## src/rtl/rc4_swap_engine.sv

```systemverilog
// ---------------------------------------------------------------------------
// rc4_swap_engine
//
// Swaps two entries of an external S-box RAM, i.e. s[i] <-> s[j], as used by
// the RC4 key schedule and keystream generator. The engine reads s[i], then
// s[j]. Each read waits RD_LAT cycles for the RAM. It then writes the two
// values back crossed over. The original values and their 8-bit wrapped sum
// stay on val_i / val_j / sum_out for the keystream lookup.
//
// Ports
//   clk      in   single clock, rising edge
//   reset    in   synchronous, active-high
//   start    in   swap request, only looked at while idle
//   idx_i    in   first S-box index, latched on an accepted start
//   idx_j    in   second S-box index, latched on an accepted start
//   rdata    in   RAM read data, valid RD_LAT cycles after addr
//   addr     out  RAM address
//   wdata    out  RAM write data
//   wren     out  RAM write enable
//   busy     out  high whenever the engine is not idle
//   done     out  one-cycle completion pulse
//   val_i    out  original s[i]
//   val_j    out  original s[j]
//   sum_out  out  (val_i + val_j) mod 2^DATA_W
//
// Parameters: ADDR_W, DATA_W, RD_LAT (1..4), SKIP_SAME (1 = no writes when
// i == j).
// ---------------------------------------------------------------------------
module rc4_swap_engine #(
    parameter int ADDR_W    = 8,
    parameter int DATA_W    = 8,
    parameter int RD_LAT    = 2,
    parameter int SKIP_SAME = 1
) (
    input  logic              clk,
    input  logic              reset,
    input  logic              start,
    input  logic [ADDR_W-1:0] idx_i,
    input  logic [ADDR_W-1:0] idx_j,
    input  logic [DATA_W-1:0] rdata,
    output logic [ADDR_W-1:0] addr,
    output logic [DATA_W-1:0] wdata,
    output logic              wren,
    output logic              busy,
    output logic              done,
    output logic [DATA_W-1:0] val_i,
    output logic [DATA_W-1:0] val_j,
    output logic [DATA_W-1:0] sum_out
);

    typedef enum logic [2:0] {
        S_IDLE   = 3'd0,
        S_RD_I   = 3'd1,
        S_WAIT_I = 3'd2,
        S_RD_J   = 3'd3,
        S_WAIT_J = 3'd4,
        S_WR_I   = 3'd5,
        S_WR_J   = 3'd6,
        S_DONE   = 3'd7
    } state_t;

    // Wide enough for RD_LAT up to 4. The counter is loaded with RD_LAT-1 on
    // entry to a wait state, so the wait lasts exactly RD_LAT cycles.
    localparam int               CNT_W    = 3;
    localparam logic [CNT_W-1:0] CNT_LOAD = CNT_W'(RD_LAT - 1);

    state_t            state_q, state_d;
    logic [ADDR_W-1:0] idx_i_q, idx_i_d;
    logic [ADDR_W-1:0] idx_j_q, idx_j_d;
    logic [CNT_W-1:0]  cnt_q, cnt_d;
    logic [DATA_W-1:0] val_i_q, val_i_d;
    logic [DATA_W-1:0] val_j_q, val_j_d;

    // State and datapath registers.
    always_ff @(posedge clk) begin
        if (reset) begin
            state_q <= S_IDLE;
            idx_i_q <= '0;
            idx_j_q <= '0;
            cnt_q   <= '0;
            val_i_q <= '0;
            val_j_q <= '0;
        end else begin
            state_q <= state_d;
            idx_i_q <= idx_i_d;
            idx_j_q <= idx_j_d;
            cnt_q   <= cnt_d;
            val_i_q <= val_i_d;
            val_j_q <= val_j_d;
        end
    end

    // Next-state logic.
    always_comb begin
        state_d = state_q;
        idx_i_d = idx_i_q;
        idx_j_d = idx_j_q;
        cnt_d   = cnt_q;
        val_i_d = val_i_q;
        val_j_d = val_j_q;
        case (state_q)
            S_IDLE: begin
                if (start) begin
                    idx_i_d = idx_i;
                    idx_j_d = idx_j;
                    state_d = S_RD_I;
                end
            end
            S_RD_I: begin
                cnt_d   = CNT_LOAD;
                state_d = S_WAIT_I;
            end
            S_WAIT_I: begin
                if (cnt_q == '0) begin
                    val_i_d = rdata;
                    // With identical indices the swap is a no-op, so skip
                    // the second read and both writes.
                    if ((SKIP_SAME != 0) && (idx_i_q == idx_j_q)) begin
                        val_j_d = rdata;
                        state_d = S_DONE;
                    end else begin
                        state_d = S_RD_J;
                    end
                end else begin
                    cnt_d = cnt_q - CNT_W'(1);
                end
            end
            S_RD_J: begin
                cnt_d   = CNT_LOAD;
                state_d = S_WAIT_J;
            end
            S_WAIT_J: begin
                if (cnt_q == '0) begin
                    val_j_d = rdata;
                    state_d = S_WR_I;
                end else begin
                    cnt_d = cnt_q - CNT_W'(1);
                end
            end
            S_WR_I:  state_d = S_WR_J;
            S_WR_J:  state_d = S_DONE;
            S_DONE:  state_d = S_IDLE;
            default: state_d = S_IDLE;
        endcase
    end

    // Outputs. addr falls back to the latched i in every state that does not
    // target j, which keeps it at i while idle.
    always_comb begin
        addr  = idx_i_q;
        wdata = val_j_q;
        wren  = 1'b0;
        case (state_q)
            S_RD_J, S_WAIT_J: addr = idx_j_q;
            S_WR_I: begin
                wdata = val_j_q;
                wren  = 1'b1;
            end
            S_WR_J: begin
                addr  = idx_j_q;
                wdata = val_i_q;
                wren  = 1'b1;
            end
            default: ;
        endcase
        busy    = (state_q != S_IDLE);
        done    = (state_q == S_DONE);
        val_i   = val_i_q;
        val_j   = val_j_q;
        sum_out = val_i_q + val_j_q;
    end

endmodule

```

## config.mk

```make
export PLATFORM = asap7
export DESIGN_NAME = rc4_swap_engine
export DESIGN_NICKNAME = d
export VERILOG_FILES = /design/src/rtl/rc4_swap_engine.sv
export SDC_FILE = /design/constraint.sdc
export NUM_CORES = 1
export LEC_CHECK = 0
export CORE_ASPECT_RATIO = 2
export CORE_MARGIN = 1
export CORE_UTILIZATION = 34
export CORNER = BC
export DETAILED_ROUTE_END_ITERATION = 12
export DONT_BUFFER_PORTS = 1
export GPL_TIMING_DRIVEN = 0
export HOLD_SLACK_MARGIN = 12.0
export PLACE_DENSITY = 0.59
export REMOVE_ABC_BUFFERS = 1
export SLEW_MARGIN = 20
export SYNTH_ARGS = -nofsm -noshare
export SYNTH_HDL_FRONTEND = slang
export SYNTH_SLANG_ARGS = --single-unit
```

## constraint.sdc

```tcl
# times in ps, capacitances in fF
create_clock -name clk -period 220 [get_ports clk]
set_input_delay 11 -clock clk [delete_from_list [all_inputs] [get_ports clk]]
set_output_delay 11 -clock clk [all_outputs]
set_load 3 [all_outputs]
```

## asap7_excerpts/config.mk

```make
# Excerpt of asap7/config.mk
# A value set with ?= is a default, which the design's own settings replace.
export DONT_USE_CELLS          = *x1p*_ASAP7* *xp*_ASAP7*
export DONT_USE_CELLS          += SDF* ICG*
export IO_PLACER_H             ?= M4
export IO_PLACER_V             ?= M5
export MIN_ROUTING_LAYER       ?= M2
export MIN_CLK_ROUTING_LAYER   ?= M4
export MAX_ROUTING_LAYER       ?= M7
```

## asap7_excerpts/tech.lef

```lef
# Excerpt of asap7/lef/asap7_tech_1x_201209.lef
LAYER M2
  TYPE ROUTING ;
  DIRECTION HORIZONTAL ;
  WIDTH 0.018 ;
  PITCH 0.045 0.036 ;
END M2
LAYER M3
  TYPE ROUTING ;
  DIRECTION VERTICAL ;
  PITCH 0.036 ;
  WIDTH 0.018 ;
END M3
LAYER M4
  TYPE ROUTING ;
  DIRECTION HORIZONTAL ;
  PITCH 0.048 ;
  WIDTH 0.024 ;
END M4
LAYER M5
  TYPE ROUTING ;
  DIRECTION VERTICAL ;
  PITCH 0.048 ;
  WIDTH 0.024 ;
END M5
LAYER M6
  TYPE ROUTING ;
  DIRECTION HORIZONTAL ;
  PITCH 0.064 ;
  WIDTH 0.032 ;
END M6
LAYER M7
  TYPE ROUTING ;
  DIRECTION VERTICAL ;
  PITCH 0.064 ;
  WIDTH 0.032 ;
  TYPE ROUTING ;
  DIRECTION VERTICAL ;
END M7
# Excerpt of asap7/lef/asap7sc7p5t_28_R_1x_220121a.lef
SITE asap7sc7p5t
  CLASS CORE ;
  SIZE 0.054 BY 0.270 ;
END asap7sc7p5t
```

## asap7_excerpts/setRC.tcl

```tcl
# Excerpt of asap7/setRC.tcl
# Resistance in kohm and capacitance in fF, per um of wire. Final timing uses extracted values instead.
set_layer_rc -layer M2 -resistance 4.62311E-02 -capacitance 1.84542E-01
set_layer_rc -layer M3 -resistance 3.63251E-02 -capacitance 1.53955E-01
set_layer_rc -layer M4 -resistance 2.03083E-02 -capacitance 1.89434E-01
set_layer_rc -layer M5 -resistance 1.93005E-02 -capacitance 1.71593E-01
set_layer_rc -layer M6 -resistance 1.18619E-02 -capacitance 1.76146E-01
set_layer_rc -layer M7 -resistance 1.25311E-02 -capacitance 1.47030E-01
set_wire_rc -signal -resistance 3.23151E-02 -capacitance 1.73323E-01
set_wire_rc -clock -resistance 5.13971E-02 -capacitance 1.44549E-01
```

## asap7_excerpts/cells.lib

```liberty
/* An excerpt, not the whole library; the values are those that the flow read. Cells: for some kinds
   of gate, the type with the most instances after synthesis. Some cells of the worst setup path
   after layout are included. Delay tables are given for some arcs of that path. Of an arc's
   conditions, only those that set its delay on the path are kept. Further tables are examples, with
   their first few index points only. All files have the units and conditions of the first.
   Everything else is left out. */
/* asap7/lib/NLDM/asap7sc7p5t_OA_RVT_FF_nldm_211120.lib.gz */
library (asap7sc7p5t_OA_RVT_FF_nldm_211120) {
  delay_model : table_lookup;
  capacitive_load_unit (1,ff);
  leakage_power_unit : "1pW";
  time_unit : "1ps";
  voltage_unit : "1V";
  nom_temperature : 0;
  nom_voltage : 0.77;
  operating_conditions (PVT_0P77V_0C) {
    process : 1;
    temperature : 0;
    voltage : 0.77;
  }
  power_lut_template (power_template_7x7_x1) {
    variable_1 : input_transition_time;
    variable_2 : total_output_net_capacitance;
  }
  cell (OA211x2_ASAP7_75t_R) {
    area : 0.11664;
    leakage_power () {
      value : 109.87;
    }
    pin (Y) {
      direction : output;
      function : "(A1 * B * C) + (A2 * B * C)";
      max_capacitance : 92.16;
      internal_power () {
        related_pin : "C";
        when : "(!A1 * A2 * B)";
        rise_power (power_template_7x7_x1) {
          index_1 ("5, 10");
          index_2 ("1.44, 2.88");
          values ( \
            "0.241871, 0.248194", \
            "0.239628, 0.245737" \
          );
        }
      }
    }
    pin (A1) {
      direction : input;
      capacitance : 0.541166;
    }
    pin (A2) {
      direction : input;
      capacitance : 0.570419;
    }
    pin (B) {
      direction : input;
      capacitance : 0.437017;
    }
    pin (C) {
      direction : input;
      capacitance : 0.447261;
    }
  }
}
/* asap7/lib/NLDM/asap7sc7p5t_SIMPLE_RVT_FF_nldm_211120.lib.gz */
library (asap7sc7p5t_SIMPLE_RVT_FF_nldm_250407) {
  lu_table_template (delay_template_7x7) {
    variable_1 : input_net_transition;
    variable_2 : total_output_net_capacitance;
  }
  cell (FAx1_ASAP7_75t_R) {
    area : 0.20412;
    pin (CON) {
      direction : output;
      function : "(!A * !B) + (!A * !CI) + (!B * !CI)";
      max_capacitance : 46.08;
      timing () {
        related_pin : "B";
        timing_sense : negative_unate;
        timing_type : combinational;
        when : "(A * !CI)";
        cell_fall (delay_template_7x7) {
          index_1 ("5, 10, 20, 40, 80, 160, 320");
          index_2 ("0.72, 1.44, 2.88, 5.76, 11.52, 23.04, 46.08");
          values ( \
            "12.1861, 15.2073, 21.0889, 32.6636, 55.6638, 101.554, 193.231", \
            "13.5649, 16.6264, 22.5406, 34.1489, 57.1813, 103.072, 194.743", \
            "16.4631, 19.5495, 25.5166, 37.1757, 60.2426, 106.16, 197.9", \
            "20.6092, 24.6017, 31.4497, 43.2832, 66.3856, 112.353, 204.113", \
            "25.8589, 31.0732, 40.0173, 54.7213, 78.7286, 124.796, 216.546", \
            "32.4544, 39.1303, 50.9079, 70.1177, 100.903, 149.663, 241.499", \
            "40.5591, 49.2932, 64.423, 89.4642, 129.897, 192.978, 291.575" \
          );
        }
      }
    }
    pin (SN) {
      direction : output;
      function : "(A * B * !CI) + (A * !B * CI) + (!A * B * CI) + (!A * !B * !CI)";
      max_capacitance : 46.08;
    }
    pin (A) {
      direction : input;
      capacitance : 2.04328;
    }
    pin (B) {
      direction : input;
      capacitance : 2.24198;
    }
    pin (CI) {
      direction : input;
      capacitance : 1.65129;
    }
  }
  cell (NAND2x1_ASAP7_75t_R) {
    area : 0.08748;
    cell_leakage_power : 73.0228;
    leakage_power () {
      value : 73.0228;
    }
    pin (Y) {
      direction : output;
      function : "(!A) + (!B)";
      max_capacitance : 46.08;
    }
    pin (A) {
      direction : input;
      capacitance : 1.07898;
    }
    pin (B) {
      direction : input;
      capacitance : 1.08055;
    }
  }
  cell (XNOR2x1_ASAP7_75t_R) {
    area : 0.17496;
    pin (Y) {
      direction : output;
      function : "(A * B) + (!A * !B)";
      max_capacitance : 46.08;
      timing () {
        related_pin : "A";
        timing_sense : positive_unate;
        timing_type : combinational;
        when : "B";
        cell_fall (delay_template_7x7) {
          index_1 ("5, 10, 20, 40, 80, 160, 320");
          index_2 ("0.72, 1.44, 2.88, 5.76, 11.52, 23.04, 46.08");
          values ( \
            "13.1358, 14.6932, 17.6057, 23.2657, 34.5973, 57.3855, 103.153", \
            "14.6472, 16.2286, 19.1849, 24.8991, 36.2777, 59.0627, 104.8", \
            "17.2066, 18.868, 21.9076, 27.699, 39.0877, 61.912, 107.66", \
            "21.1143, 22.8167, 25.9073, 31.7179, 43.1767, 66.0301, 111.758", \
            "26.4482, 28.2472, 31.4364, 37.3874, 48.8697, 71.6387, 117.391", \
            "33.6623, 35.6837, 39.1145, 45.1784, 56.6723, 79.5041, 125.073", \
            "43.6505, 45.9236, 49.7268, 56.0381, 67.6362, 90.4178, 136.161" \
          );
        }
      }
    }
    pin (A) {
      direction : input;
      capacitance : 1.68122;
    }
    pin (B) {
      direction : input;
      capacitance : 1.69924;
    }
  }
}
/* asap7/lib/NLDM/asap7sc7p5t_SEQ_RVT_FF_nldm_220123.lib */
library (asap7sc7p5t_SEQ_RVT_FF_nldm_220123) {
  lu_table_template (delay_template_7x7) {
    variable_1 : input_net_transition;
    variable_2 : total_output_net_capacitance;
  }
  power_lut_template (passive_power_template_7x1) {
    variable_1 : input_transition_time;
  }
  cell (DFFHQNx1_ASAP7_75t_R) {
    area : 0.2916;
    leakage_power () {
      value : 150.698;
    }
    pin (QN) {
      direction : output;
      function : "IQN";
      max_capacitance : 46.08;
    }
    pin (CLK) {
      direction : input;
      capacitance : 0.52201;
      internal_power () {
        when : "(!D * !QN)";
        fall_power (passive_power_template_7x1) {
          index_1 ("5, 10, 20");
          values ( \
            "0.729938, 0.724046, 0.718802" \
          );
        }
      }
    }
    pin (D) {
      direction : input;
      capacitance : 0.62135;
    }
    ff (IQN,IQNN) {
      clocked_on : "CLK";
      next_state : "!D";
    }
  }
  cell (DFFHQNx2_ASAP7_75t_R) {
    area : 0.30618;
    pin (QN) {
      direction : output;
      function : "IQN";
      max_capacitance : 92.16;
      timing () {
        related_pin : "CLK";
        timing_sense : non_unate;
        timing_type : rising_edge;
        cell_fall (delay_template_7x7) {
          index_1 ("5, 10, 20, 40, 80, 160, 320");
          index_2 ("1.44, 2.88, 5.76, 11.52, 23.04, 46.08, 92.16");
          values ( \
            "39.9083, 43.9944, 50.5164, 60.307, 76.102, 104.324, 158.391", \
            "41.4538, 45.5373, 52.0612, 61.8517, 77.669, 105.848, 159.919", \
            "44.188, 48.2708, 54.794, 64.5851, 80.403, 108.583, 162.654", \
            "48.1432, 52.2227, 58.7419, 68.5314, 84.3531, 112.534, 166.609", \
            "53.3144, 57.3981, 63.9267, 73.7042, 89.5405, 117.754, 171.809", \
            "59.9845, 64.0592, 70.5744, 80.354, 96.1821, 124.364, 178.501", \
            "68.22, 72.2877, 78.7983, 88.5969, 104.403, 132.608, 186.727" \
          );
        }
      }
    }
    pin (CLK) {
      direction : input;
      capacitance : 0.521959;
    }
    pin (D) {
      direction : input;
      capacitance : 0.621553;
    }
    ff (IQN,IQNN) {
      clocked_on : "CLK";
      next_state : "!D";
    }
  }
}
```

### Cells and area after synthesis, for the excerpt's cell types

Instances and area:

| cell | number | area of all instances (µm²) |
|---|---|---|
| NAND2x1 | 42 | 3.674 |
| DFFHQNx1 | 38 | 11.081 |
| OA211x2 | 33 | 3.849 |
| FAx1 | 1 | 0.204 |
| XNOR2x1 | 1 | 0.175 |
| other types (28) | 154 | 15.542 |
| total | 269 | 34.525 |

### Worst setup path after layout, arc by arc

Loads are pin plus wire capacitance. Wire resistance can move a delay away from a plain table lookup.

| start of the path | value |
|---|---|
| path type | reg2out |
| clock arrival at the launching flip-flop | 40.4 ps |

Arcs:

| cell | pins | edge in and out | input wire delay (ps) | slew at the input (ps) | fanout | load capacitance (fF) | cell delay (ps) | output arrival (ps) |
|---|---|---|---|---|---|---|---|---|
| DFFHQNx2 | CLK->QN | rise->fall | 0.0 | 15.9 | 2 | 3.19 | 47.7 | 88.1 |
| INVx3 | A->Y | fall->rise | 0.4 | 22.0 | 2 | 5.59 | 13.0 | 101.5 |
| FAx1 | B->CON | rise->fall | 0.3 | 16.8 | 2 | 1.66 | 19.5 | 121.3 |
| MAJx2 | A->Y | fall->fall | 0.2 | 27.0 | 1 | 1.24 | 24.7 | 146.2 |
| MAJx2 | C->Y | fall->fall | 0.1 | 9.1 | 2 | 2.69 | 22.6 | 168.9 |
| MAJx2 | C->Y | fall->fall | 0.4 | 13.0 | 1 | 1.37 | 21.4 | 190.7 |
| MAJx2 | C->Y | fall->fall | 0.2 | 9.5 | 1 | 1.71 | 21.1 | 212.0 |
| XNOR2x1 | A->Y | fall->fall | 0.1 | 10.4 | 1 | 3.18 | 19.8 | 231.9 |

| end of the path | value |
|---|---|
| arrival time | 232.2 ps |
| required time | 209.0 ps |
| path slack | -23.2 ps |

==> flow_summary.ini <==
[floorplan]
die_area_um2 = 148
die_h_um = 16.3
core.rowCount = 52
ios = 70
coreArea_um2 = 99.3
initial_core_util_pct = 34.8
die_w_um = 9.13

[critical_path]
worstPathRequired_ps = 209
r2r-start = idx_j_q[5]
crit_top_cell = MAJx2
crit_start = val_i[1]
arrival_ps = 232
reg2reg_depth = 6
critPathKind = register to output pin
critPathTopFamily = adder cells
r2r_setup_slack_ps = 16
max_stage_delay_ps = 48
startpoint_type = register
path_buf_inv = 1
timing.rr.end = val_j[1]
cp-end-kind = output pin
crit_slowest_cell = DFFHQNx2
crit_fanout = 2
path_cells = INVx3, FAx1, MAJx2, MAJx2, MAJx2, MAJx2, XNOR2x1

[timing]
fmax_ghz = 4.11
relSlewSlack_pct = 58.8
grt_setup_unrepaired = yes
finalHoldViolations = 0
worstMarginPinSlew_ps = 132
worst_slack_ps = -23.2
finalCritPeriodShare_pct = 111
fin_skew_ps = 2.54
setup_viol = 2
drv_slew = 0
fin_crit_ps = 243

[yosys]
synth_comb_area_leader = compound AO/OA/AOI/OAI gates
synth_cell_types = 33
yosysTopAreaCellShare_pct = 32.1
ys_seq_area_share_pct = 32.1
syn_avg_cell_area_um2 = 0.128
synthXorXnorAreaFrac_pct = 10.8
synth-simple-area-share_pct = 20.7
ys.warnings.count = 1
synth_fa_ha_area_share_pct = 2.49
synth_compound_area_share_pct = 24.7
synth_cells = 269
ys_ff_latch = 38
synthTopCellsByArea = DFFHQNx1 (32%), OA211x2 (11%), NAND2x1 (11%)
syn_area_um2 = 34.5
synth_area_leader_cell = DFFHQNx1

[pwr]
leakagePower_nw = 29.2
p_per_area_nw_per_um2 = 21200
vdd_drop_max_uv = 4480

[clocking]
htreeDepth = 2
cts_root_buf = BUFx4
cts_sinks = 38
ctsLongestPathBuffers = 2
cts_tree = done
cts_buffers = 5
clkLatencyLatePin_ps = 42
clk_pin_slew_ps = 16

[grt]
grt_pass1_wl_um = 1210
overflow = 0
grt_pass1_vias = 2663
grt_use_total_pct = 6.38
grt_max_degree = 34

[detailed_routing]
wl_um = 745
avgViaCountPerCell = 5.56
dr.first_iter.drc_count = 31
first_pass_iters = 3
drc = 0
final_antenna_net_count = 0
m4WireLength_um = 45
m3_length_um = 428
m2Wirelength_um = 231
avgRoutedWirePerCell_um = 1.60
vias = 2595
top_layer_used = M5

[final_layout]
fin_nets = 392
diodes = 0
design_area_um2 = 44.5
drive_gt1_share_pct = 58.4
final_cell_mix = BUFx2 (103), NAND2x1 (42), OA211x2 (33)
post-route-util_pct = 44.8
layout_commonest_cell = BUFx2
syn2layout_area_growth_pct = 29.0

[placement]
placed_area_um2 = 35.5
portBuffers = 0
post-dp-hpwl_um = 536
gp_congestion = 0.520

[min_path]
hold_start = idx_j[4]
hold_path.class = input pin to register
hold_depth = 4
min_to = idx_j_q[4]

[run_status]
status = finished, violations left
violations = setup timing

[run]
maxCapViolCount = 0
[layout make-up]
| class | instances | area [µm²] |
|---|---|---|
| clock buffer | 6 | 0.627 |
| multi-input combinational | 182 | 20.3 |
| inverter | 26 | 1.21 |
| tap | 104 | 3.03 |
| sequential | 38 | 11.2 |
| timing repair buffer | 111 | 8.21 |
| fill | 522 | 54.8 |
[flip-flops by register name, indices dropped and copies added, names as in the netlist]
register  flops
cnt_q         3
idx_i_q       8
idx_j_q       8
state_q       3
val_i         8
val_j         8
[synth_stat cells (all sizes together)]
cell type  instances
XNOR2             18
INV               26
OR2                1
FA                 1
AO221              2
OA21              10
BUF               23
AND2              12
OR4                3
OA211             33
DFFHQN            38
OR3                1
OAI22              2
AOI211             1
XOR2               5
AND3               4
NOR2               7
MAJ                5
AO32               2
NAND2             43
AOI21             11
AO21              16
AND4               3
NAND3              2
[per-stage QoR]
stage	setup TNS [ps]	setup slack, ps	power, mW	hold slack, ps	std cells
final	-36.8	-23.2	0.946	13.4	467
after floorplan	0	5.26	0.713	5.73	246
after CTS	-45.9	-25.9	0.955	11.9	466
after global routing	-53.7	-31.6	0.981	12.2	467
after global placement	-7.98	-7.98	0.746	6.45	350
after detailed placement	-8.27	-8.27	0.747	6.69	350
[worst max path at each step]
stage	end	slack, ps	cells after the start
2_1_floorplan	sum_out[6]	5	7
5_1_grt	sum_out[6]	-32	7
3_5_place_dp	sum_out[6]	-8	7
4_1_cts	sum_out[6]	-26	7
3_3_place_gp	sum_out[6]	-8	7
6_report	sum_out[6]	-23	7
[metal layers]
metal / track usage [%] / up-vias
M7: 0 / -
M6: 0 / 0
M5: 2.88 / 0
M4: 1.83 / 38
M3: 15.9 / 131
M2: 9.91 / 1341
M1: - / 1085
[timing repair]
action	CTS	global route
hold endpoints to repair	38	2
setup buffers	9	0
resized for setup	10	3
endpoints found under the setup margin	20	24
pin swaps	8	5
hold buffers	101	2
[logic make-up (layout without fill, tap and decap cells)]
group | Yosys count | count (layout)
xor gates and xnor gates | 23 | 23
and+or+nand+nor | 76 | 76
adders and majority gates | 6 | 6
AOI/OAI and AO/OA | 77 | 77
DFF | 38 | 38
buffers and inverters | 49 | 143
[report_power, final]
group          internal (mW)  switching, mW  leakage, nW
registers              0.324         0.0611         6.44
logic                  0.212          0.199         22.3
clock network         0.0657         0.0836        0.468
[worst reg2reg max path, delay by kind of cell (launching register included)]
kind,cells,stage delay (ps)
AND/OR/NAND/NOR,2,44
flip-flops,1,49
XOR/XNOR,1,30
buffers and inverters,1,13
AO/OA/AOI/OAI,2,60
Power figures use the tool's default switching activity.
